File: config.mk
export PLATFORM = ihp-sg13g2
export DESIGN_NAME = serial_paralelo
export DESIGN_NICKNAME = d
export VERILOG_FILES = /design/src/rtl/serial_paralelo.sv
export SDC_FILE = /design/constraint.sdc
export NUM_CORES = 1
export LEC_CHECK = 0
export ABC_CLOCK_PERIOD_IN_PS = 900
export BUFFER_PORTS_ARGS = -buffer_cell sg13g2_buf_1
export CAP_MARGIN = 40
export CORE_MARGIN = 17
export CORE_UTILIZATION = 50
export CTS_CLUSTER_DIAMETER = 60
export DETAILED_ROUTE_END_ITERATION = 8
export MAX_ROUTING_LAYER = Metal4
export PLACE_DENSITY = 0.76
export SYNTH_ARGS = -nofsm -noshare
export SYNTH_HDL_FRONTEND = slang
export SYNTH_SLANG_ARGS = --single-unit
File: constraint.sdc
create_clock -name clk8f -period 0.9 [get_ports clk8f]
set_input_delay 0.135 -clock clk8f [delete_from_list [all_inputs] [get_ports clk8f]]
set_output_delay 0.135 -clock clk8f [all_outputs]
set_load 0.005 [all_outputs]
File: src/rtl/serial_paralelo.sv
// Receive-side 8:1 deserializer: comma alignment, lock and
// recovery of 9-bit {valid, data} words from an MSB-first stream.
module serial_paralelo #(
   parameter logic [7:0]  BC_PATTERN = 8'hBC,
   parameter int unsigned LOCK_BCS   = 4
) (
   input  logic       clk8f,
   input  logic       reset,
   input  logic       serial,
   output logic [8:0] paralelo,
   output logic       valid_out,
   output logic       active
);

   typedef enum logic [1:0] {
      SEARCH,
      ALIGN,
      LOCKED
   } state_t;

   localparam logic [3:0] LOCK_N = 4'(LOCK_BCS);

   state_t     state, state_n;
   // Only the 7 older bits are ever observed; the 8th lives on serial.
   logic [6:0] sr;
   logic [2:0] bit_cnt, bit_cnt_n;
   logic [3:0] bc_cnt, bc_cnt_n;
   logic [3:0] bc_inc;
   logic [8:0] par_n;
   logic       vo_n;
   logic [7:0] w;
   logic       comma;
   logic       boundary;

   assign w        = {sr, serial};
   assign comma    = (w == BC_PATTERN);
   assign boundary = (bit_cnt == 3'd7);
   assign bc_inc   = bc_cnt + 4'd1;

   always_comb begin
      state_n   = state;
      bit_cnt_n = bit_cnt + 3'd1;
      bc_cnt_n  = bc_cnt;
      par_n     = paralelo;
      vo_n      = 1'b0;
      unique case (state)
         SEARCH: begin
            if (comma) begin
               bit_cnt_n = 3'd0;
               bc_cnt_n  = 4'd1;
               state_n   = (LOCK_N == 4'd1) ? LOCKED : ALIGN;
            end
         end
         ALIGN: begin
            if (boundary) begin
               if (comma) begin
                  bc_cnt_n = bc_inc;
                  if (bc_inc == LOCK_N)
                     state_n = LOCKED;
               end else begin
                  bc_cnt_n = 4'd0;
                  state_n  = SEARCH;
               end
            end
         end
         LOCKED: begin
            if (boundary) begin
               par_n = comma ? {1'b0, BC_PATTERN}
                             : {1'b1, w};
               vo_n  = 1'b1;
            end
         end
         default: state_n = SEARCH;
      endcase
   end

   always_ff @(posedge clk8f) begin
      if (reset) begin
         state     <= SEARCH;
         sr        <= '0;
         bit_cnt   <= '0;
         bc_cnt    <= '0;
         paralelo  <= '0;
         valid_out <= 1'b0;
         active    <= 1'b0;
      end else begin
         state     <= state_n;
         sr        <= w[6:0];
         bit_cnt   <= bit_cnt_n;
         bc_cnt    <= bc_cnt_n;
         paralelo  <= par_n;
         valid_out <= vo_n;
         active    <= (state_n == LOCKED);
      end
   end

endmodule
==> results of run 1 <==
## where the power goes
part           internal, uW  total, uW  switching [uW]
Sequential             1560       1570            5.73
Combinational          26.8       69.6            42.8
Clock                   118        349             231
## worst max-delay path by stage
stage	from	depth (start not counted)	to
after floorplan	sr[4]	6	bc_cnt[3]
after global placement	sr[6]	6	bc_cnt[2]
after detailed placement	sr[6]	6	bit_cnt[0]
after CTS	sr[1]	7	bc_cnt[2]
after global routing	sr[6]	6	bc_cnt[3]
final	sr[6]	7	bc_cnt[2]
## layout make-up
cell class | instances | area (um^2) | share of cell area, %
sequential | 26 | 1276 | 45.80
multi-input combinational | 83 | 887.2 | 31.86
timing repair buffer | 46 | 364.7 | 13.09
tie | 26 | 188.7 | 6.775
clock buffer | 5 | 45.36 | 1.629
inverter | 2 | 12.70 | 0.4560
clock inverter | 2 | 10.89 | 0.3909
## what timing repair did
| action | in CTS | in global routing |
|---|---|---|
| resized for setup | 14 | 21 |
| endpoints found under the setup margin | 17 | 17 |
| pin swaps | 10 | 17 |
| setup buffers | 3 | 4 |
| cloned | 0 | 0 |
## layout by cell type (no fill, tap or decap), types with 4 or more instances in the layout
cell type	synthesis	layout
buf_1	3	40
and2_1	6	6
a21oi_2	0	12
tiehi	1	26
buf_2	0	9
o21ai_1	4	4
nor2_1	6	5
nand2_1	22	13
dfrbpq_1	26	25
nor2b_1	13	11
nand2_2	0	9
## stage by stage
stage / setup TNS (ns) / utilization, % / cells
2_1_floorplan: -0.1291 / - / 141
3_3_place_gp: -0.8269 / 65.23 / 176
3_5_place_dp: -1.384 / 65.23 / 176
4_1_cts: -0.7590 / 68.99 / 186
5_1_grt: -1.642 / 72.13 / 190
6_report: -1.059 / 72.13 / 190
## per-layer routing
layer	share of wire, %	vias to the layer above	GRT usage [%]
Metal1	-	526	-
Metal2	57	435	14.26
Metal3	39	31	8.085
Metal4	3.6	0	0
Metal5	0	-	-
## state kept, by name, indices dropped and copies added (netlist names)
register,cells
valid_out,1
sr,7
active,1
paralelo,9
bit_cnt,3
bc_cnt,4
state,1
## cell families after synthesis
logic type	Yosys count	share of synthesized area, %
AO/OA/AOI/OAI	19	8.692
XOR/XNOR	2	1.405
buffers and inverters	6	2.283
flip-flops	26	61.63
other	1	0.3512
AND/OR/NAND/NOR	62	25.64
==> run metrics, run 1 <==
Hold Path Stages 2; CTS H-tree lvls 2; effective utilization at floorplan between 50% and 60%; Buffers & Inverters on Critical Path 2; top cell type's share of synthesized area around three fifths; Synth cell types 23; die span in x a little under 100 um; TritonCTS Buffers 5; Worst R2R Path Depth 7; share of cells above drive strength 1 22.63%; Slew headroom between 90 and 100%; IO Count 14; Fin Clk Skew between 0.009 and 0.01 ns; CP Data Required Time 1.00 ns; Max Cap Viol 0; Final Setup Violations 9; synthesized area per cell between 15 and 20 um^2; Worst Max-Slew Pin Slew ~0.19 ns; slowest CP cell dfrbpq_1; final hold slack ~0.14 ns; Max Slew Vio Count 0; via/cell ratio around 5.2; first-pass GRT wire length roughly 5600 um; Hold-fix buffers, CTS 0; max-fanout violation count 0; crit path time final 1.056 ns; placed inst area around 0.0025 mm^2; clock transition at the registers of the reported paths approximately 0.08 ns; Mapped Area about 0.0021 mm^2; die span in y 98.29 um; TritonCTS clock tree built; pin count of the biggest net entering global routing 9; initial antenna violation count 0; worst setup slack after layout -0.1559 ns; FILL cells between 150 and 200; final hold vios 0; Power Density roughly 700 mW/mm^2; failing checks negative setup slack; Routed Metal2 length about 2100 um; crit-path most repeated cell buf_2; Placer Congestion 0.5333; Yosys reg bits 26; Leak 0.08189 uW; area leader, netlist dfrbpq_1; critical-path maximum fanout 4; fin area 0.002785 mm^2; top cells by count, synth 26 x dfrbpq_1, 22 x nand2_1, 13 x a21oi_1, 13 x nor2b_1; row cnt 16; n_taps 0; CTS Buffer Depth 2; Hold Crit Class primary input to flop; R2R Setup Slk -0.16 ns; via count 992; DR WL Metal4 approximately 130 um; hold endpoint sr[2]; DR WL/cell between 15 and 20 um; CP Capture Type flop; TritonRoute pass-1 iters 4; Ys Warns 1; gr ovfl total 0; # DRC 0; Area contributors post-synth dfrbpq_1 62%, nand2_1 7.7%, a21oi_1 5.7%; dpl hpwl between 2000 and 3000 um; PortBufs 13; GRT Resource Usage Total around 7.5%; cell family with most CP delay simple AND/OR/NAND/NOR gates; WL final about 3600 um; Core ar. ~0.0039 mm^2; DP Worst Slack -0.1864 ns; most frequent cell after synthesis dfrbpq_1; Post-synth top flop dfrbpq_1; Worst-Skew Late Latency 0.21 ns; # diodes 0; Antenna Violating Nets Remaining 0; Root Buffer buf_2; max incr delay on CP between 0.2 and 0.25 ns; Sink Count 26; CP Data Arrival Time 1.15 ns; 1st-iter DRT viols 76; DIE AREA around 0.0097 mm^2; CP Class flop to flop; Critical R2R Launch sr[6]; Worst R2R End bc_cnt[2]; register area share after synthesis between 60% and 70%; Final Net Count ~190; maximum VDD drop 5.077 mV; RSZ-0062 raised after global routing true; CP Launch Type flop; crit-path cells nor2b_2, nand4_1, buf_2, buf_2, o21ai_1, a21oi_2, nor2b_1; Tot Pwr slightly below 2000 uW; Area Overhead vs Synth 34.77%; status finished, violations left; Post-Syn Instances approximately 120; achievable frequency around 0.95 GHz; DR WL Metal3 roughly 1400 um; vias in the first global route 1016; post-route clock period utilization 117.3%; hold path start reset
(Power assumes the default switching activity.)
==> inputs of run 2 (changes only) <==
--- a/config.mk
+++ b/config.mk
@@ -8,12 +8,14 @@
 export ABC_CLOCK_PERIOD_IN_PS = 900
 export BUFFER_PORTS_ARGS = -buffer_cell sg13g2_buf_1
 export CAP_MARGIN = 40
+export CELL_PAD_IN_SITES_DETAIL_PLACEMENT = 1
+export CELL_PAD_IN_SITES_GLOBAL_PLACEMENT = 1
 export CORE_MARGIN = 17
-export CORE_UTILIZATION = 50
+export CORE_UTILIZATION = 41
 export CTS_CLUSTER_DIAMETER = 60
 export DETAILED_ROUTE_END_ITERATION = 8
 export MAX_ROUTING_LAYER = Metal4
-export PLACE_DENSITY = 0.76
+export PLACE_DENSITY_LB_ADDON = 0.1
 export SYNTH_ARGS = -nofsm -noshare
 export SYNTH_HDL_FRONTEND = slang
 export SYNTH_SLANG_ARGS = --single-unit
==> run metrics, run 2 (synthesis gave the netlist of run 1 again) <==
Placer Congestion roughly 0.55; CTS H-tree lvls 2; post-route clock period utilization 110.7%; TritonCTS Buffers 5; net switching power approximately 300 uW; GRT Resource Usage Total roughly 7%; CTS Buffer Depth 2; Final Setup Violations 10; Area Overhead vs Synth 34.15%; CP Class flop to flop; failing checks negative setup slack; gr ovfl total 0; initial antenna violation count 0; Leak roughly 0.12 uW; # diodes 0; sequential power share approximately 75%; n_taps 0; RSZ-0062 raised after global routing true; clock group share of total power 22.0%; crit path time final roughly 1.0 ns; Sink Count 26; final hold slack approximately 0.22 ns; DR WL/cell ~20 um; via/cell ratio 4.990; combinational share of power about 3.2%; CP Capture Type flop; Hold-fix buffers, CTS 0; CP Launch Type flop; share of cells above drive strength 1 19.90%; Root Buffer buf_4; clock transition at the registers of the reported paths 0.05 ns; worst setup slack after layout -0.09627 ns; Worst-Skew Late Latency 0.20 ns; top flop regs paralelo (9), sr (7), bc_cnt (4); TritonRoute pass-1 iters 4; 1st-iter DRT viols 25; Power Density about 760 mW/mm^2; CP Data Arrival Time between 1 and 1.5 ns; PortBufs 13; Top reg by flops paralelo; IO Count 14; pin count of the biggest net entering global routing 9; # DRC 0; CP Data Required Time 0.98 ns; fin area approximately 0.0028 mm^2; die span in y 105.0 um; P_int approximately 1800 uW; number of flip-flops in the largest register 9; first-pass GRT wire length around 6000 um; max-fanout violation count 0; DIE AREA ~0.011 mm^2; dpl hpwl 2843 um; Worst Max-Slew Pin Slew a little under 0.2 ns; Max Cap Viol 0; Antenna Violating Nets Remaining 0; die span in x ~100 um; WL final approximately 3700 um; final hold vios 0; TritonCTS clock tree built; row cnt 18; vias in the first global route 1075; maximum VDD drop approximately 4.5 mV; Max Slew Vio Count 0; achievable frequency around 1.0 GHz; critical-path maximum fanout 4; via count between 900 and 1000; Final Net Count about 190; status finished, violations left; Hold Crit Class primary input to flop; placed inst area roughly 0.0025 mm^2; Fin Clk Skew about 0.0052 ns; Slew headroom between 90 and 100%; effective utilization at floorplan 43.05%; Core ar. between 0.004 and 0.005 mm^2; switching part of the total power between 10% and 20%; commonest non-fill, non-tap cell in the layout buf_1; most frequent cells in the layout 41 x buf_1, 26 x tiehi, 22 x dfrbpq_1
[run 2: changes by cell type in the layout (fill, tap and decap cells not counted), sizes merged]
cell	previous run	this run
buf	51	52
[run 2: critical path, cell delays in order (launching register included)]
cell and delay, ns:
dfrbpq_1 0.19, nor2b_1 0.10, nand4_1 0.14, buf_2 0.12, buf_2 0.08, nor2_2 0.07
a21oi_2 0.09, and2_1 0.09
[run 2: routing by layer]
metal	wire, um	vias up	global-route usage, %
Metal5	0	-	-
Metal4	21	0	0
Metal3	1643	4	8.150
Metal2	2060	421	12.87
Metal1	-	528	-
[run 2: path summary, 6_finish.rpt]
check	to	slack, ns	startpoint	depth (start not counted)
max	bit_cnt[1]	-0.1	sr[1]	7
min	sr[0]	0.22	serial	3
max reg2reg	bit_cnt[1]	-0.1	sr[1]	7
min reg2reg	paralelo[4]	0.30	paralelo[4]	2
[run 2: metrics by stage]
| step | utilization [%] | power (uW) | worst slack (ns) | setup TNS (ns) | cells |
|---|---|---|---|---|---|
| floorplan | - | 1641 | -0.06525 | -0.1291 | 141 |
| global placement | 52.49 | 1661 | -0.08233 | -0.5568 | 177 |
| detailed placement | 52.49 | 1663 | -0.1145 | -0.8182 | 177 |
| CTS | 55.22 | 2121 | -0.1010 | -0.7760 | 187 |
| global route | 57.75 | 2191 | -0.1875 | -1.946 | 191 |
| finish | 57.75 | 2118 | -0.09627 | -0.7682 | 191 |
[run 2: power by group through the flow]
stage / Combinational [uW] / Clock [uW] / Sequential [uW]
after floorplan: 35.7 / 0 / 1600
after global placement: 58.7 / 0 / 1600
after detailed placement: 60.2 / 0 / 1600
after CTS: 62.0 / 479 / 1580
after global routing: 77.7 / 532 / 1580
final: 67.9 / 466 / 1580
[run 2: repair_timing]
item,CTS,global route
pin swaps,9,20
setup buffers,3,4
endpoints found under the setup margin,16,19
gates resized for setup,6,26
[run 2: final cells by class]
cell class / count / area [um^2]
Clock buffer: 5 / 72.58
Clock inverter: 2 / 10.89
Fill cell: 327 / 2029
Inverter: 2 / 12.70
Multi-Input combinational cell: 83 / 829.2
Sequential cell: 26 / 1281
Tie cell: 26 / 188.7
Timing Repair Buffer: 47 / 377.4
==> inputs of run 3 (changes only) <==
--- a/config.mk
+++ b/config.mk
@@ -6,7 +6,7 @@
 export NUM_CORES = 1
 export LEC_CHECK = 0
 export ABC_CLOCK_PERIOD_IN_PS = 900
-export BUFFER_PORTS_ARGS = -buffer_cell sg13g2_buf_1
+export BUFFER_PORTS_ARGS = -buffer_cell sg13g2_buf_2
 export CAP_MARGIN = 40
 export CELL_PAD_IN_SITES_DETAIL_PLACEMENT = 1
 export CELL_PAD_IN_SITES_GLOBAL_PLACEMENT = 1
==> run metrics, run 3 (synthesis gave the netlist of run 1 again) <==
via/cell ratio between 4 and 5; Critical R2R Launch sr[6]; CP Data Required Time around 0.98 ns; max incr delay on CP ~0.19 ns; Slew headroom ~90%; top flop regs paralelo (9), sr (7), bc_cnt (4); Root Buffer buf_4; CTS Buffer Depth 2; IO Count 14; Leak about 0.12 uW; Final Setup Violations 10; # DRC 0; DR WL Metal4 approximately 14 um; clock transition at the registers of the reported paths ~0.050 ns; initial antenna violation count 0; RSZ-0062 raised after global routing true; critical-path maximum fanout 4; n_taps 0; CP Capture Type flop; Worst R2R End bc_cnt[3]; achievable frequency 0.9905 GHz; Max Cap Viol 0; dpl hpwl between 2000 and 3000 um; Hold-fix buffers, CTS 0; die span in y 105.0 um; first-pass GRT wire length about 6200 um; TritonCTS Buffers 5; status finished, violations left; crit-path cells nor2b_2, nand4_1, buf_2, o21ai_1, o21ai_1, a21o_1; die span in x roughly 100 um; R2R Setup Slk -0.11 ns; Final Net Count between 150 and 200; cell family with most CP delay compound AO/OA/AOI/OAI gates; Worst Max-Slew Pin Slew ~0.24 ns; hold path start reset; Sink Count 26; Core ar. 0.004801 mm^2; DIE AREA between 0.01 and 0.015 mm^2; Routed Metal2 length 2238 um; # diodes 0; DR WL Metal3 ~1600 um; 1st-iter DRT viols 18; commonest non-fill, non-tap cell in the layout buf_1; number of flip-flops in the largest register 9; placed inst area roughly 0.0026 mm^2; top sig layer Metal4; DP Worst Slack -0.2070 ns; CP Launch Type flop; DR WL/cell roughly 20 um; fin area between 0.002 and 0.003 mm^2; Fin Clk Skew between 0.005 and 0.006 ns; Worst-Skew Late Latency between 0.15 and 0.2 ns; PortBufs 13; CP Class flop to flop; Area Overhead vs Synth 34.15%; Buffers & Inverters on Critical Path 1; hold endpoint bc_cnt[0]; Worst R2R Path Depth 6; pin count of the biggest net entering global routing 9; via count 952; max-fanout violation count 0; Power Density about 760 mW/mm^2; crit path time final 1.010 ns; slowest CP cell dfrbpq_2; final hold vios 0; TritonCTS clock tree built; failing checks negative setup slack; Antenna Violating Nets Remaining 0; WL final 3828 um; maximum VDD drop roughly 4.5 mV; GRT Resource Usage Total under 10%; CTS H-tree lvls 2; crit-path most repeated cell o21ai_1; vias in the first global route 1019; Max Slew Vio Count 0; worst setup slack after layout -0.1096 ns; gr ovfl total 0; Placer Congestion 0.5532; post-route clock period utilization 112.2%; TritonRoute pass-1 iters 4; CP Data Arrival Time around 1.1 ns; Top reg by flops paralelo; effective utilization at floorplan between 40% and 50%; row cnt 18; Hold Path Stages 2; share of cells above drive strength 1 around a fifth; most frequent cells in the layout 31 x buf_1, 26 x tiehi, 24 x dfrbpq_1; Hold Crit Class primary input to flop
## run 3: repair_timing
action	4_1_cts	5_1_grt
setup buffers	4	1
resized for setup	14	3
pin swaps	12	3
setup endpoints to repair	17	19
## run 3: worst max-delay path by stage
| stage | depth (start not counted) | to | startpoint |
|---|---|---|---|
| global route | 6 | bc_cnt[3] | sr[1] |
| detailed placement | 6 | bit_cnt[2] | sr[6] |
| finish | 6 | bc_cnt[3] | sr[6] |
| global placement | 6 | bc_cnt[2] | sr[6] |
| CTS | 6 | bc_cnt[1] | sr[4] |
| floorplan | 6 | bc_cnt[3] | sr[4] |
## run 3: area by class of cell
class	count	area, um^2
Fill cell	347	2029
Sequential cell	26	1277
Multi-Input combinational cell	83	803.8
Timing Repair Buffer	49	408.2
Tie cell	26	188.7
Clock buffer	5	72.58
Clock inverter	2	10.89
Inverter	2	10.89
## run 3: power breakdown
group / switching, uW / internal, uW
Clock: 240 / 212
Sequential: 5.47 / 1580
Combinational: 44.7 / 30.9
## run 3: routing by layer
| layer | up-vias | global-route usage, % |
|---|---|---|
| Metal1 | 535 | - |
| Metal2 | 412 | 13.80 |
| Metal3 | 5 | 8.016 |
| Metal4 | 0 | 0 |
| Metal5 | - | - |
## run 3: stage by stage
stage	total power, uW	TNS [ns]	hold slack, ns	util (%)	instances
2_1_floorplan	1641	-0.1291	0.2251	-	141
3_3_place_gp	1666	-0.6899	0.2857	53.78	181
3_5_place_dp	1670	-1.411	0.2885	53.78	181
4_1_cts	2125	-0.9333	0.1168	57.48	192
5_1_grt	2173	-2.229	0.1190	57.75	193
6_report	2110	-0.7632	0.1265	57.75	193
